**src/rtl/fxp_var_shifter_pipe.sv**
```systemverilog
// Pipelined signed variable shifter: left shift or arithmetic right shift with optional rounding.
// Define FXP_VSHIFT_SAT_EN to add left-shift overflow detection, saturation and out_sat.
module fxp_var_shifter_pipe #(
    parameter int WIDTH   = 32,
    parameter int SHIFT_W = 32
) (
    input  logic               clk,
    input  logic               rstn,
    input  logic               in_valid,
    output logic               in_ready,
    input  logic [WIDTH-1:0]   in_data,
    input  logic [SHIFT_W-1:0] in_shift,
    input  logic               shift_sign,
    input  logic               in_round,
    output logic               out_valid,
    input  logic               out_ready,
    output logic [WIDTH-1:0]   out_data,
    output logic               out_sat
);
    localparam int NSTG = $clog2(WIDTH);
    // One guard bit below the LSB: right shifts land floor(x / 2^(s-1)) here, so the
    // final rounding step is a halving with the guard bit as carry-in.
    localparam int DW = WIDTH + 1;

    logic            adv;
    logic            big;
    logic [NSTG-1:0] vld_q, vld_d, rgt_q, rgt_d, rnd_q, rnd_d;
    logic [DW-1:0]   dat_q [NSTG];
    logic [DW-1:0]   dat_d [NSTG];
    logic [NSTG-1:0] amt_q [NSTG-1];
    logic [NSTG-1:0] amt_d [NSTG-1];

    // Stage inputs: index 0 is the entry port, index k is the register of stage k-1.
    logic [NSTG-1:0] src_vld, src_rgt, src_rnd;
    logic [DW-1:0]   src_dat [NSTG];
    logic [NSTG-1:0] src_amt [NSTG];
    logic [DW-1:0]   nxt_dat;
    logic [DW-1:0]   last;

`ifdef FXP_VSHIFT_SAT_EN
    logic [NSTG-1:0] ovf_q, ovf_d, neg_q, neg_d;
    logic [NSTG-1:0] src_ovf, src_neg;
    logic            nxt_ovf;

    function automatic logic top_ovf(input logic [WIDTH-1:0] d, input int k);
        logic [WIDTH-1:0] mask;
        mask = ~({WIDTH{1'b1}} >> (2**k + 1));
        return ((d & mask) != '0) && ((d & mask) != mask);
    endfunction
`endif

    assign out_valid = vld_q[NSTG-1];
    assign in_ready  = adv;

    always_comb begin
        adv     = ~vld_q[NSTG-1] | out_ready;
        big     = (in_shift >> NSTG) != '0;
        nxt_dat = '0;

        src_vld[0] = in_valid;
        src_rgt[0] = shift_sign;
        src_rnd[0] = in_round;
        src_amt[0] = in_shift[NSTG-1:0];
        src_dat[0] = {in_data, 1'b0};
        if (big) begin
            src_dat[0] = (shift_sign && !in_round) ? {DW{in_data[WIDTH-1]}} : '0;
        end
`ifdef FXP_VSHIFT_SAT_EN
        nxt_ovf    = 1'b0;
        src_neg[0] = in_data[WIDTH-1];
        src_ovf[0] = big && !shift_sign && (in_data != '0);
`endif
        for (int k = 1; k < NSTG; k++) begin
            src_vld[k] = vld_q[k-1];
            src_rgt[k] = rgt_q[k-1];
            src_rnd[k] = rnd_q[k-1];
            src_dat[k] = dat_q[k-1];
            src_amt[k] = amt_q[k-1];
`ifdef FXP_VSHIFT_SAT_EN
            src_ovf[k] = ovf_q[k-1];
            src_neg[k] = neg_q[k-1];
`endif
        end

        for (int k = 0; k < NSTG; k++) begin
            nxt_dat = src_dat[k];
`ifdef FXP_VSHIFT_SAT_EN
            nxt_ovf = src_ovf[k];
`endif
            if (src_amt[k][k]) begin
                if (src_rgt[k]) begin
                    nxt_dat = $signed(src_dat[k]) >>> (2**k);
                end else begin
                    nxt_dat = src_dat[k] << (2**k);
`ifdef FXP_VSHIFT_SAT_EN
                    if (top_ovf(src_dat[k][DW-1:1], k)) nxt_ovf = 1'b1;
`endif
                end
            end
            if (adv) begin
                vld_d[k] = src_vld[k];
                rgt_d[k] = src_rgt[k];
                rnd_d[k] = src_rnd[k];
                dat_d[k] = nxt_dat;
`ifdef FXP_VSHIFT_SAT_EN
                ovf_d[k] = nxt_ovf;
                neg_d[k] = src_neg[k];
`endif
            end else begin
                vld_d[k] = vld_q[k];
                rgt_d[k] = rgt_q[k];
                rnd_d[k] = rnd_q[k];
                dat_d[k] = dat_q[k];
`ifdef FXP_VSHIFT_SAT_EN
                ovf_d[k] = ovf_q[k];
                neg_d[k] = neg_q[k];
`endif
            end
        end

        for (int k = 0; k < NSTG - 1; k++) begin
            amt_d[k] = adv ? src_amt[k] : amt_q[k];
        end

        last = dat_q[NSTG-1];
        if (rgt_q[NSTG-1] && rnd_q[NSTG-1]) begin
            out_data = last[DW-1:1] + {{(WIDTH-1){1'b0}}, last[0]};
        end else begin
            out_data = last[DW-1:1];
        end
        out_sat = 1'b0;
`ifdef FXP_VSHIFT_SAT_EN
        if (!rgt_q[NSTG-1] && ovf_q[NSTG-1]) begin
            out_sat  = 1'b1;
            out_data = neg_q[NSTG-1] ? {1'b1, {(WIDTH-1){1'b0}}} : {1'b0, {(WIDTH-1){1'b1}}};
        end
`endif
    end

    always_ff @(posedge clk or negedge rstn) begin
        if (!rstn) begin
            vld_q <= '0;
            rgt_q <= '0;
            rnd_q <= '0;
            for (int k = 0; k < NSTG; k++) dat_q[k] <= '0;
            for (int k = 0; k < NSTG - 1; k++) amt_q[k] <= '0;
`ifdef FXP_VSHIFT_SAT_EN
            ovf_q <= '0;
            neg_q <= '0;
`endif
        end else begin
            vld_q <= vld_d;
            rgt_q <= rgt_d;
            rnd_q <= rnd_d;
            for (int k = 0; k < NSTG; k++) dat_q[k] <= dat_d[k];
            for (int k = 0; k < NSTG - 1; k++) amt_q[k] <= amt_d[k];
`ifdef FXP_VSHIFT_SAT_EN
            ovf_q <= ovf_d;
            neg_q <= neg_d;
`endif
        end
    end
endmodule

```
**config.mk**
```make
export PLATFORM = ihp-sg13g2
export DESIGN_NAME = fxp_var_shifter_pipe
export DESIGN_NICKNAME = d
export VERILOG_FILES = /design/src/rtl/fxp_var_shifter_pipe.sv
export SDC_FILE = /design/constraint.sdc
export NUM_CORES = 1
export LEC_CHECK = 0
export BUFFER_PORTS_ARGS = -buffer_cell sg13g2_buf_2
export CORE_MARGIN = 17
export CORE_UTILIZATION = 40
export CTS_CLUSTER_DIAMETER = 100
export CTS_CLUSTER_SIZE = 5
export DETAILED_ROUTE_END_ITERATION = 16
export SYNTH_ARGS = -nofsm -noshare
export SYNTH_HDL_FRONTEND = slang
export SYNTH_SLANG_ARGS = --single-unit
```
**constraint.sdc**
```tcl
create_clock -name clk -period 4.1 [get_ports clk]
set_clock_uncertainty 0.1 [all_clocks]
set_input_delay 0.82 -clock clk [delete_from_list [all_inputs] [get_ports clk]]
set_output_delay 0.82 -clock clk [all_outputs]
set_load 0.01 [all_outputs]
```
**ihp-sg13g2_excerpts/config.mk**
```make
# Some lines of ihp-sg13g2/config.mk
# The design's config.mk overrides what is set with ?=.
export DONT_USE_CELLS += \
sg13g2_lgcp_1 \
sg13g2_sighold \
sg13g2_slgcp_1 \
sg13g2_dfrbp_2
export IO_PLACER_V ?= Metal2
export IO_PLACER_H ?= Metal3
export CORE_MARGIN ?= 17.5
export PLACE_DENSITY ?= 0.65
export MIN_ROUTING_LAYER    ?= Metal2
export MAX_ROUTING_LAYER    ?= Metal5
```
**ihp-sg13g2_excerpts/tech.lef**
```lef
# Some lines of ihp-sg13g2/lef/sg13g2_tech.lef
LAYER Metal2
  TYPE ROUTING ;
  DIRECTION VERTICAL ;
  PITCH 0.48 ;
  WIDTH 0.20 ;
END Metal2
LAYER Metal3
  TYPE ROUTING ;
  DIRECTION HORIZONTAL ;
  PITCH 0.42 ;
  WIDTH 0.20 ;
END Metal3
LAYER Metal4
  TYPE ROUTING ;
  DIRECTION VERTICAL ;
  PITCH 0.48 ;
  WIDTH 0.20 ;
END Metal4
LAYER Metal5
  TYPE ROUTING ;
  DIRECTION HORIZONTAL ;
  PITCH 0.42 ;
  WIDTH 0.20 ;
END Metal5
# Some lines of ihp-sg13g2/lef/sg13g2_stdcell.lef
SITE CoreSite
  CLASS CORE ;
  SIZE 0.48 BY 3.78 ;
END CoreSite
```
**ihp-sg13g2_excerpts/setRC.tcl**
```tcl
# Some lines of ihp-sg13g2/setRC.tcl
# kohm/um and pF/um, for estimates until the routed wires are extracted.
set_layer_rc -layer Metal2 -resistance 2.53519E-03 -capacitance 1.69121E-04
set_layer_rc -layer Metal3 -resistance 1.54329E-03 -capacitance 1.82832E-04
set_layer_rc -layer Metal4 -resistance 6.31424E-04 -capacitance 1.66454E-04
set_layer_rc -layer Metal5 -resistance 6.84051E-04 -capacitance 8.57431E-05
set_wire_rc -signal -resistance 2.07259E-03 -capacitance 1.73072E-04
set_wire_rc -clock -resistance 2.48603E-03 -capacitance 1.44812E-04
```
**ihp-sg13g2_excerpts/cells.lib**
```liberty
/* An excerpt, not the whole library; the values are those that the flow read. It holds, for a
   selection of cell families, the type with the most total area after synthesis (run 1). Some cells
   of the worst setup path after layout (run 1) are included. Some of that path's arcs have their
   delay table, in full. Everything else is left out. */
/* ihp-sg13g2/lib/sg13g2_stdcell_typ_1p20V_25C.lib */
library (sg13g2_stdcell_typ_1p20V_25C) {
  delay_model : table_lookup;
  capacitive_load_unit (1,pf);
  leakage_power_unit : "1pW";
  time_unit : "1ns";
  voltage_unit : "1V";
  input_threshold_pct_fall : 50;
  input_threshold_pct_rise : 50;
  nom_temperature : 25;
  nom_voltage : 1.2;
  output_threshold_pct_fall : 50;
  output_threshold_pct_rise : 50;
  slew_lower_threshold_pct_fall : 20;
  slew_lower_threshold_pct_rise : 20;
  slew_upper_threshold_pct_fall : 80;
  slew_upper_threshold_pct_rise : 80;
  operating_conditions (sg13g2_stdcell_typ_1p20V_25C) {
    process : 1;
    temperature : 25;
    voltage : 1.2;
  }
  lu_table_template (TIMING_DELAY_7x7ds1) {
    variable_1 : input_net_transition;
    variable_2 : total_output_net_capacitance;
  }
  cell (sg13g2_a22oi_1) {
    area : 10.8486;
    cell_leakage_power : 138.865;
    pin (Y) {
      direction : "output";
      function : "!((A1*A2)+(B1*B2))";
    }
    pin (A1) {
      direction : "input";
      capacitance : 0.00310361;
      rise_capacitance : 0.00308057;
      fall_capacitance : 0.00312665;
    }
    pin (A2) {
      direction : "input";
      capacitance : 0.00309569;
      rise_capacitance : 0.00314706;
      fall_capacitance : 0.00304433;
    }
    pin (B1) {
      direction : "input";
      capacitance : 0.00303787;
      rise_capacitance : 0.00317505;
      fall_capacitance : 0.0029007;
    }
    pin (B2) {
      direction : "input";
      capacitance : 0.00301539;
      rise_capacitance : 0.00307879;
      fall_capacitance : 0.002952;
    }
  }
  cell (sg13g2_and4_1) {
    area : 14.5152;
    pin (X) {
      direction : "output";
      function : "(A*B*C*D)";
      timing () {
        related_pin : "D";
        timing_sense : positive_unate;
        timing_type : combinational;
        cell_rise (TIMING_DELAY_7x7ds1) {
          index_1 ("0.0186, 0.0966, 0.174, 0.3294, 0.6408, 1.263, 2.5074");
          index_2 ("0.001, 0.0234, 0.039, 0.0648, 0.108, 0.18, 0.3");
          values ( \
            "0.139669, 0.222515, 0.268042, 0.340424, 0.460277, 0.659686, 0.992166", \
            "0.167619, 0.250848, 0.296248, 0.368772, 0.488779, 0.688332, 1.02136", \
            "0.188147, 0.272422, 0.317811, 0.390374, 0.51056, 0.710065, 1.04319", \
            "0.219707, 0.306693, 0.352879, 0.425586, 0.545731, 0.74549, 1.07782", \
            "0.266848, 0.358678, 0.406037, 0.478739, 0.599117, 0.799065, 1.13135", \
            "0.328531, 0.433812, 0.482444, 0.556144, 0.67682, 0.876498, 1.209", \
            "0.406744, 0.535035, 0.590055, 0.667628, 0.790693, 0.991839, 1.32368" \
          );
        }
      }
    }
    pin (A) {
      direction : "input";
      capacitance : 0.00236977;
      rise_capacitance : 0.0023564;
      fall_capacitance : 0.00238314;
    }
    pin (B) {
      direction : "input";
      capacitance : 0.00249579;
      rise_capacitance : 0.00253026;
      fall_capacitance : 0.00246131;
    }
    pin (C) {
      direction : "input";
      capacitance : 0.00249119;
      rise_capacitance : 0.00253497;
      fall_capacitance : 0.00244741;
    }
    pin (D) {
      direction : "input";
      capacitance : 0.00249915;
      rise_capacitance : 0.00255237;
      fall_capacitance : 0.00244592;
    }
  }
  cell (sg13g2_dfrbpq_1) {
    area : 48.9888;
    cell_leakage_power : 510.516;
    pin (Q) {
      direction : "output";
      function : "IQ";
    }
    pin (CLK) {
      direction : "input";
      capacitance : 0.00276968;
      rise_capacitance : 0.00296935;
      fall_capacitance : 0.00253673;
    }
    pin (D) {
      direction : "input";
      capacitance : 0.00141962;
      rise_capacitance : 0.00140953;
      fall_capacitance : 0.00142972;
    }
    pin (RESET_B) {
      direction : "input";
      capacitance : 0.00508666;
      rise_capacitance : 0.00509659;
      fall_capacitance : 0.00507838;
    }
    ff (IQ,IQN) {
      clear : "RESET_B'";
      clocked_on : "CLK";
      next_state : "D";
    }
  }
  cell (sg13g2_mux2_1) {
    area : 18.144;
    cell_leakage_power : 246.339;
    pin (X) {
      direction : "output";
      function : "(!S*A0)+(S*A1)";
    }
    pin (A0) {
      direction : "input";
      capacitance : 0.00278055;
      rise_capacitance : 0.00282301;
      fall_capacitance : 0.00273808;
    }
    pin (A1) {
      direction : "input";
      capacitance : 0.00288461;
      rise_capacitance : 0.0029269;
      fall_capacitance : 0.00284232;
    }
    pin (S) {
      direction : "input";
      capacitance : 0.00505031;
      rise_capacitance : 0.00509659;
      fall_capacitance : 0.00500403;
    }
  }
  cell (sg13g2_nand2_1) {
    area : 7.2576;
    cell_leakage_power : 81.2456;
    pin (Y) {
      direction : "output";
      function : "!(A*B)";
    }
    pin (A) {
      direction : "input";
      capacitance : 0.00288593;
      rise_capacitance : 0.00292764;
      fall_capacitance : 0.00284422;
    }
    pin (B) {
      direction : "input";
      capacitance : 0.00297812;
      rise_capacitance : 0.00309603;
      fall_capacitance : 0.0028602;
    }
  }
  cell (sg13g2_nand4_1) {
    area : 10.8864;
    pin (Y) {
      direction : "output";
      function : "!(A*B*C*D)";
      timing () {
        related_pin : "D";
        timing_sense : negative_unate;
        timing_type : combinational;
        cell_fall (TIMING_DELAY_7x7ds1) {
          index_1 ("0.0186, 0.0966, 0.174, 0.3294, 0.6408, 1.263, 2.5074");
          index_2 ("0.001, 0.0234, 0.039, 0.0648, 0.108, 0.18, 0.3");
          values ( \
            "0.0829563, 0.26089, 0.383439, 0.585524, 0.924268, 1.4886, 2.429", \
            "0.108794, 0.289985, 0.412895, 0.615797, 0.954387, 1.51909, 2.45905", \
            "0.1265, 0.313436, 0.436884, 0.639755, 0.978807, 1.54337, 2.48389", \
            "0.15249, 0.354015, 0.480567, 0.684932, 1.02435, 1.58912, 2.53059", \
            "0.187634, 0.422377, 0.557601, 0.77073, 1.11463, 1.68012, 2.62139", \
            "0.228723, 0.531543, 0.685669, 0.918641, 1.28188, 1.86062, 2.80524", \
            "0.284925, 0.693449, 0.885356, 1.15815, 1.56272, 2.18255, 3.1595" \
          );
        }
      }
    }
    pin (A) {
      direction : "input";
      capacitance : 0.00287103;
      rise_capacitance : 0.00290247;
      fall_capacitance : 0.00283958;
    }
    pin (B) {
      direction : "input";
      capacitance : 0.00301034;
      rise_capacitance : 0.00310698;
      fall_capacitance : 0.00291369;
    }
    pin (C) {
      direction : "input";
      capacitance : 0.00302907;
      rise_capacitance : 0.00313842;
      fall_capacitance : 0.00291972;
    }
    pin (D) {
      direction : "input";
      capacitance : 0.00299934;
      rise_capacitance : 0.00312127;
      fall_capacitance : 0.00287742;
    }
  }
  cell (sg13g2_o21ai_1) {
    area : 9.072;
    cell_leakage_power : 126.64;
    pin (Y) {
      direction : "output";
      function : "!((A1+A2)*B1)";
    }
    pin (A1) {
      direction : "input";
      capacitance : 0.00337155;
      rise_capacitance : 0.00346418;
      fall_capacitance : 0.00327892;
    }
    pin (A2) {
      direction : "input";
      capacitance : 0.0033406;
      rise_capacitance : 0.00352754;
      fall_capacitance : 0.00315366;
    }
    pin (B1) {
      direction : "input";
      capacitance : 0.00320963;
      rise_capacitance : 0.00329962;
      fall_capacitance : 0.00311964;
    }
  }
}
```
Use of the excerpt's cells after synthesis (run 1)
Cells by type: dfrbpq_1 (number 190, area of all instances 9307.9 um^2); nand2_1 (number 256, area of all instances 1857.9 um^2); o21ai_1 (number 191, area of all instances 1732.8 um^2); mux2_1 (number 57, area of all instances 1034.2 um^2); a22oi_1 (number 71, area of all instances 770.3 um^2); nand4_1 (number 6, area of all instances 65.3 um^2); and4_1 (number 3, area of all instances 43.5 um^2); types not in the excerpt (21) (number 473, area of all instances 4356.4 um^2); all cells (number 1247, area of all instances 19168.3 um^2).

Cell delays on the worst setup path of the routed design (run 1)
Loads are pin plus wire capacitance. Wire resistance can move a delay away from a plain table lookup.

Path kind: reg2out. Launch clock arrival: 0.3712 ns.

Arcs: dfrbpq_1 (arc CLK->Q, edge in and out rise->rise, wire delay to the input 0.0000 ns, input slew 0.0261 ns, fanout 3, output load 0.0149 pF, arc delay 0.2003 ns, arrival at the output 0.5715 ns); and4_1 (arc D->X, edge in and out rise->rise, wire delay to the input 0.0002 ns, input slew 0.0688 ns, fanout 7, output load 0.0333 pF, arc delay 0.2693 ns, arrival at the output 0.8410 ns); nand4_1 (arc D->Y, edge in and out rise->fall, wire delay to the input 0.0006 ns, input slew 0.1512 ns, fanout 4, output load 0.0254 pF, arc delay 0.3224 ns, arrival at the output 1.1640 ns); nor4_2 (arc A->Y, edge in and out fall->rise, wire delay to the input 0.0004 ns, input slew 0.3032 ns, fanout 8, output load 0.0429 pF, arc delay 0.4350 ns, arrival at the output 1.5994 ns); nand4_1 (arc D->Y, edge in and out rise->fall, wire delay to the input 0.0015 ns, input slew 0.4112 ns, fanout 1, output load 0.0060 pF, arc delay 0.2085 ns, arrival at the output 1.8094 ns); xnor2_1 (arc B->Y, edge in and out fall->fall, wire delay to the input 0.0000 ns, input slew 0.1260 ns, fanout 1, output load 0.0039 pF, arc delay 0.1240 ns, arrival at the output 1.9335 ns); buf_2 (arc A->X, edge in and out fall->fall, wire delay to the input 0.0000 ns, input slew 0.0468 ns, fanout 1, output load 0.0129 pF, arc delay 0.0902 ns, arrival at the output 2.0237 ns).

Arrival: 2.0239 ns. Data required time: 3.1800 ns. Path slack: 1.1561 ns.

==> run metrics, run 1 <==
Synth Register Bits 190; post-detail-place hpwl 28.82 mm; CTS tree done; Setup crit end kind primary output; Initial Util 40.74%; largest area contributor in the netlist dfrbpq_1; n_diodes 0; unrepaired setup endpoints after global routing no; Row Count 57; worst min path class flip-flop to flip-flop; IO Port Bufs 103; clock root cell buf_8; Avg Cell Area, Syn 15.37 µm²; mapped cell area 19170 µm²; Routed WL per cell 24.95 µm; CP required 3.18 ns; Clock Tree Buf Depth 3; share of post-route cells with drive strength above 1 10.57%; most common cell after layout, fill and taps aside nand2_1; P_leak 1686 nW; most frequent cells in the layout nand2_1 (256), o21ai_1 (191), dfrbpq_1 (190); Mapped Nets 1317; DRT antenna net count 0; final hold vios 0; via/cell ratio 6.361; Worst-path clk slew 0.03 ns; crit path launch type flip-flop; GRT Total Usage 7.462%; drt total wl 36.35 mm; fmax 339.7 MHz; Finished Core Util 46.72%; post-layout min period 2.944 ns; relative slew slack 83.60%; cell count after synthesis 1247; Resized cells post-CTS 0; gpl congestion 0.5852; Vert. Die Dim 252.9 µm; vias in the first global route 9310; Max H-tree Level 5; Pwr Density 356.3 nW/µm²; failing checks fanout limit; DR DRC count 0; GR Overflow Total 0; VDD IR max 12.32 mV; largest net degree at the start of global routing 17; vias 9268; Seq/Total Area, Yosys 48.56%; Nets 1527; endpoints failing setup 0; CTS sink cnt 190; initial antenna violation count 0; # IOs 105; Final Cell Area 21980 µm²; Yosys cell types 28; max cap viols 0; Post-CTS Setup Repair Bufs 0; synth top area cells dfrbpq_1 (49%), nand2_1 (9.7%), o21ai_1 (9.0%), mux2_1 (5.4%), nand3_1 (4.1%); DRT Pass-1 Iters 4; Yosys top cell area share 48.56%; Layout area overhead 14.67%; Worst-Margin Slew 0.4112 ns; # hold bufs at CTS 0; Setup CP Type flip-flop to primary output; Die W 252.9 µm; CP arrival 2.02 ns; Clock Latency Late Sink 0.37 ns; max-fanout violation count 1; Die ar. 63970 µm²; status complete, but fails checks; TAP cells 0; Max Slew Vio Count 0; cts bufs inserted 49; first-pass GRT wire length 58.32 mm; YS warnings 1; core box area 47060 µm²; Tcrit/Tclk final 71.80%; DRT iter0 DRCs 518; setup TNS 0 ns; placed inst area 20470 µm²; CP Max Fanout 8
-- flip-flops by register name, indices dropped and copies added (netlist names) --
signal  cells
dat_q     132
last       33
amt_q      10
rgt_q       5
rnd_q       5
vld_q       5
-- metrics by stage --
stage                     instances  setup slack [ns]  power, mW  hold WS [ns]
final                          1457             1.156      7.833        0.1838
after global routing           1457            0.9956      8.276        0.2046
after CTS                      1457             1.135      7.864        0.1851
after detailed placement       1406             1.550      6.138        0.1760
after global placement         1406             1.619      6.098        0.1785
after floorplan                1247             1.836      5.405        0.1623
-- path summary, 6_finish.rpt --
path	depth (start not counted)	end	slack, ns	from
setup / recovery	6	out_data[28]	1.16	last[1]$_DFFE_PN0P_
hold / removal	1	vld_q[4]$_DFFE_PN0P_	0.18	vld_q[3]$_DFFE_PN0P_
setup reg to reg	8	dat_q[120]$_DFFE_PN0P_	2.32	vld_q[4]$_DFFE_PN0P_
hold reg to reg	1	vld_q[4]$_DFFE_PN0P_	0.18	vld_q[3]$_DFFE_PN0P_
max in group asynchronous	5	dat_q[41]$_DFFE_PN0P_	2.32	rstn
min in group asynchronous	1	dat_q[149]$_DFFE_PN0P_	0.60	rstn
-- report_power, final --
| part | internal (mW) | switching, mW |
|---|---|---|
| Clock | 1.16 | 0.559 |
| Sequential | 3.60 | 0.507 |
| Combinational | 0.883 | 1.12 |
| Total | 5.65 | 2.19 |
-- worst max-delay path, stage by stage, from the launching register on --
cell	delay, ns
dfrbpq_1	0.20
and4_1	0.27
nand4_1	0.32
nor4_2	0.44
nand4_1	0.21
xnor2_1	0.12
buf_2	0.09
-- cells by family after synthesis --
family	after synthesis	share of synthesized area (%)
multiplexers	57	5.395
AO/OA/AOI/OAI	325	16.75
buffers and inverters	132	4.998
XOR/XNOR	32	2.423
AND/OR/NAND/NOR	510	21.84
other	1	0.03786
flip-flops	190	48.56
-- cells in the mapped netlist --
cell type,n
nor4_2,1
mux2_1,57
buf_8,2
nand3_1,87
and2_1,10
nor3_1,6
buf_4,1
dfrbpq_1,190
nand4_1,6
buf_2,2
inv_1,24
nor2_1,36
nor2b_1,4
nor3_2,1
a22oi_1,71
a221oi_1,25
a21oi_1,38
buf_1,103
o21ai_1,191
nand2_1,256
xnor2_1,28
and4_1,3
tielo,1
and3_1,7
nand3b_1,1
nor4_1,7
nand2b_1,85
xor2_1,4
-- layer usage --
layer   wire (µm)  track usage, %  vias up
Metal3      15710           11.70      145
Metal4        955         0.05413        2
Metal2      19670           18.87     4225
Metal5         19               0        -
Metal1          -               -     4896
-- final cells by class --
type,instances,area [µm²]
inverters,24,130.6
clock buffers,49,1504
multi-input cells,924,8898
flip-flops and latches,190,9308
repair buffers,267,2125
clock inverters,2,10.89
fillers,2812,25070
tie cells,1,7.258
Power figures use the tool's default switching activity.
==> run 2: changes to the inputs <==
Settings changed: ABC_AREA from default to 1.
Clock period 4.1 ns to 3.1 ns, I/O delays scaled along.
==> run metrics, run 2 <==
relative slew slack 87.34%; placed instance count 1337; CP required 2.38 ns; initial antenna violation count 0; YS warnings 1; Clock Latency Late Sink 0.37 ns; CTS tree done; final hold vios 0; filler cell count in the final layout 2553; DR DRC count 0; share of post-route cells with drive strength above 1 13.01%; Finished Core Util 48.53%; Yosys cell types 27; CP Max Fanout 8; post-layout min period 3.111 ns; Initial Util 40.75%; P_leak 1536 nW; top cells by count, synth nand2_1 (212), dfrbpq_1 (190), inv_1 (141); TAP cells 0; vias 9264; Pwr Density 487.5 nW/µm²; Mapped Nets 1231; GRT Total Usage 7.941%; Max H-tree Level 5; reg2reg setup slack 1.38 ns; Yosys top cell area share 52.03%; largest area contributor in the netlist dfrbpq_1; Setup WS post-layout -0.01149 ns; # IOs 105; Final Cell Area 21310 µm²; vias in the first global route 9225; most common cell after layout, fill and taps aside nand2_1; most frequent cell after synthesis nand2_1; Tcrit/Tclk final 100.4%; endpoints failing setup 3; Pwr Total 10.39 mW; max-fanout violation count 1; placed inst area 19370 µm²; prevailing post-synth register cell dfrbpq_1; Row Count 55; Layout area overhead 19.08%; non-filler cells, final 1430; Synth Register Bits 190; crit path launch type flip-flop; largest net degree at the start of global routing 17; first-pass GRT wire length 57.66 mm; Die W 245.5 µm; fmax 321.4 MHz; most frequent cells in the layout nand2_1 (210), dfrbpq_1 (188), buf_1 (184); via/cell ratio 6.478; core box area 43910 µm²; cell count after synthesis 1161; number of flip-flops in the largest register 132; GR Overflow Total 0; cts bufs inserted 49; Worst-path clk slew 0.03 ns; WHS 0.1845 ns; Worst-Margin Slew 0.3174 ns; Vert. Die Dim 245.5 µm; drt total wl 36.24 mm; Max Slew Vio Count 0; Routed WL per cell 25.34 µm; CP arrival 2.39 ns; Setup CP Type flip-flop to primary output; Clock Tree Buf Depth 3; VDD IR max 6.647 mV; mapped cell area 17890 µm²; DRT iter0 DRCs 652; status complete, but fails checks; CTS sink cnt 190; worst min path class flip-flop to flip-flop; Nets 1500; Setup crit end kind primary output; Largest Register dat_q; n_diodes 0; Avg Cell Area, Syn 15.41 µm²; IO Port Bufs 103; DRT Pass-1 Iters 5; gpl congestion 0.5780; max cap viols 0; # hold bufs at CTS 0; post-detail-place hpwl 28.33 mm; Seq/Total Area, Yosys 52.03%; Die ar. 60270 µm²; DRT antenna net count 0; unrepaired setup endpoints after global routing yes; failing checks fanout limit, setup timing; synth top area cells dfrbpq_1 (52%), nand2_1 (8.6%), a22oi_1 (5.7%), o21ai_1 (5.3%), a221oi_1 (4.7%); clock root cell buf_8
[run 2: worst max-delay path, cell delays in order (launching register included)]
cell and delay [ns]:
dfrbpq_2 0.19, nand2_2 0.05, buf_1 0.08, nor3_2 0.10, nand4_1 0.17, nor3_2 0.12, nand4_1 0.12, buf_2 0.12
nor3_2 0.08, nand4_1 0.16, nor3_2 0.12, nand4_1 0.12, buf_2 0.12, nor3_2 0.09, buf_8 0.10, nand3_1 0.08
nand2_1 0.06, nand2_1 0.05, buf_2 0.09
[run 2: cells by family after synthesis]
| logic type | synth area share, % |
|---|---|
| xor gates and xnor gates | 1.298 |
| DFF | 52.03 |
| buffers and inverters | 7.738 |
| other | 0.04057 |
| and+or+nand+nor | 16.39 |
| muxes | 2.444 |
| AOI/OAI and AO/OA | 20.06 |
[run 2: final timing paths]
path / startpoint / to / cells past startpoint
worst max-delay path: last[0]$_DFFE_PN0P_ / out_data[31] / 18
worst max register to register: vld_q[4]$_DFFE_PN0P_ / dat_q[116]$_DFFE_PN0P_ / 7
worst min register to register: vld_q[3]$_DFFE_PN0P_ / vld_q[4]$_DFFE_PN0P_ / 1
worst min-delay path: vld_q[3]$_DFFE_PN0P_ / vld_q[4]$_DFFE_PN0P_ / 1
max in group asynchronous: rstn / dat_q[146]$_DFFE_PN0P_ / 5
min in group asynchronous: rstn / last[5]$_DFFE_PN0P_ / 1
[run 2: final cells by class]
| type | instances | area (µm²) | share of cell area (%) |
|---|---|---|---|
| Clock inverter | 2 | 10.89 | 0.05109 |
| Multi-Input combinational cell | 745 | 7230 | 33.93 |
| Sequential cell | 190 | 9312 | 43.70 |
| Timing Repair Buffer | 300 | 2460 | 11.55 |
| Inverter | 143 | 783.8 | 3.678 |
| Clock buffer | 49 | 1504 | 7.059 |
| Tie cell | 1 | 7.258 | 0.03406 |
[run 2: power by group]
part | switching, mW | internal, mW | total [mW]
Clock | 0.727 | 1.53 | 2.26
Sequential | 0.515 | 4.83 | 5.35
Combinational | 1.69 | 1.09 | 2.78
Total | 2.93 | 7.45 | 10.4
[run 2: metal layers]
metal | track usage (%) | routed length, µm
Metal2 | 19.30 | 17790
Metal3 | 12.68 | 16230
Metal4 | 0.5614 | 2208
Metal5 | 0 | 7
[run 2: metrics by stage]
stage / worst slack [ns] / setup TNS (ns)
6_report: -0.01149 / -0.03345
2_1_floorplan: 0.2908 / 0
4_1_cts: -0.02866 / -0.08747
5_1_grt: -0.2652 / -2.500
3_5_place_dp: 0.03698 / 0
3_3_place_gp: 0.1514 / 0
[run 2: what timing repair did]
item / in CTS / in global routing
setup endpoints to repair: 10 / 13
pin swaps: 8 / 12
setup buffers: 38 / 7
resized for setup: 1 / 19
endpoints found under the hold margin: 0 / 0
==> run 3: changes to the inputs <==
Settings changed: SKIP_LAST_GASP from default to 1.
==> run metrics, run 3 (synthesis gave the netlist of run 2 again) <==
reg2reg setup slack 1.37 ns; Critical R2R Launch vld_q[4]$_DFFE_PN0P_; GRT Total Usage 7.941%; cell family with most CP delay buffers and inverters; status complete, but fails checks; placed instance count 1337; most common cell after layout, fill and taps aside nand2_1; final hold vios 0; Tcrit/Tclk final 100.5%; Finished Core Util 48.49%; first-pass GRT wire length 57.66 mm; Worst-path clk slew 0.03 ns; Most Frequent Cell on Critical Path buf_1; DRT iter0 DRCs 664; Worst path slowest cell dfrbpq_2; cell count along the critical path 26; initial antenna violation count 0; via/cell ratio 6.496; # IOs 105; non-filler cells, final 1430; Die ar. 60270 µm²; Vert. Die Dim 245.5 µm; Clock Latency Late Sink 0.37 ns; endpoints failing setup 1; vias 9289; setup TNS -0.01446 ns; CTS sink cnt 190; Worst Path Buf+Inv 23; Setup CP Type flip-flop to primary output; Clock Tree Buf Depth 3; Initial Util 40.75%; max cap viols 0; GR Overflow Total 0; unrepaired setup endpoints after global routing yes; placed inst area 19370 µm²; Setup WS post-layout -0.01446 ns; relative slew slack 87.34%; # hold bufs at CTS 0; Routed WL per cell 25.33 µm; IO Port Bufs 103; TAP cells 0; max-fanout violation count 1; fmax 321.1 MHz; cts bufs inserted 49; Nets 1500; largest net degree at the start of global routing 17; Largest Register dat_q; VDD IR max 6.665 mV; number of flip-flops in the largest register 132; DRT Pass-1 Iters 5; Row Count 55; CP required 2.38 ns; crit path capture out_data[0]; Pwr Density 487.7 nW/µm²; CP arrival 2.39 ns; worst-case reg-to-reg path depth 8; worst min path class flip-flop to flip-flop; DRT antenna net count 0; failing checks fanout limit, setup timing; drt total wl 36.22 mm; Worst-Margin Slew 0.3174 ns; crit path launch type flip-flop; Max Slew Vio Count 0; Critical path origin last[0]$_DFFE_PN0P_; DRT Metal2 WL 17.79 mm; post-layout min period 3.114 ns; share of post-route cells with drive strength above 1 12.87%; vias in the first global route 9225; P_leak 1537 nW; clock root cell buf_8; Layout area overhead 18.98%; WL Metal3 16.23 mm; DR DRC count 0; most frequent cells in the layout nand2_1 (210), dfrbpq_1 (188), buf_1 (186); gpl congestion 0.5780; CTS tree done; CP Max Fanout 2; crit-path max cell delay 0.19 ns; core box area 43910 µm²; Max H-tree Level 5; n_diodes 0; Die W 245.5 µm; post-detail-place hpwl 28.33 mm; Final Cell Area 21290 µm²; Detail Route Metal4 WL 2.186 mm; RR Endpoint last[32]$_DFFE_PN0P_; Setup crit end kind primary output
[run 3: changes by cell type in the layout (fill, tap and decap cells not counted)]
cell / delta
buf_2: -1
buf_1: +2
buf_8: -1
[run 3: what timing repair did]
item / CTS / global route
pin swaps: 8 / 12
gates resized for setup: 1 / 16
setup endpoints to repair: 10 / 13
setup buffers: 38 / 7
[run 3: per-layer routing]
metal	part of all wire [%]	track usage, %
Metal2	49	19.30
Metal3	45	12.68
Metal4	6.0	0.5614
Metal5	0.019	0
[run 3: through the flow]
stage	power (mW)	worst slack [ns]	hold slack (ns)
4_1_cts	10.39	-0.02866	0.1886
2_1_floorplan	7.010	0.2908	0.1630
5_1_grt	10.96	-0.2652	0.1969
6_report	10.38	-0.01446	0.1845
3_5_place_dp	8.067	0.03698	0.1803
3_3_place_gp	8.028	0.1514	0.1738
[run 3: where the power goes]
part | switching (mW) | internal, mW | total, mW
Combinational | 1.69 | 1.08 | 2.78
Clock | 0.726 | 1.53 | 2.26
Sequential | 0.514 | 4.83 | 5.35
Total | 2.93 | 7.45 | 10.4
[run 3: final cells by class]
type	instances	area [µm²]
Fill cell	2555	22620
Clock buffer	49	1504
Tie cell	1	7.258
Sequential cell	190	9312
Inverter	143	783.8
Clock inverter	2	10.89
Multi-Input combinational cell	745	7230
Timing Repair Buffer	300	2442
[run 3: worst min path at each step]
stage,start,endpoint,slack [ns],cells after the start
after floorplan,vld_q[3]$_DFFE_PN0P_,vld_q[4]$_DFFE_PN0P_,0.16,1
after global placement,vld_q[3]$_DFFE_PN0P_,vld_q[4]$_DFFE_PN0P_,0.17,1
after detailed placement,vld_q[3]$_DFFE_PN0P_,vld_q[4]$_DFFE_PN0P_,0.18,1
after CTS,vld_q[3]$_DFFE_PN0P_,vld_q[4]$_DFFE_PN0P_,0.19,1
after global routing,vld_q[3]$_DFFE_PN0P_,vld_q[4]$_DFFE_PN0P_,0.20,1
final,vld_q[3]$_DFFE_PN0P_,vld_q[4]$_DFFE_PN0P_,0.18,1
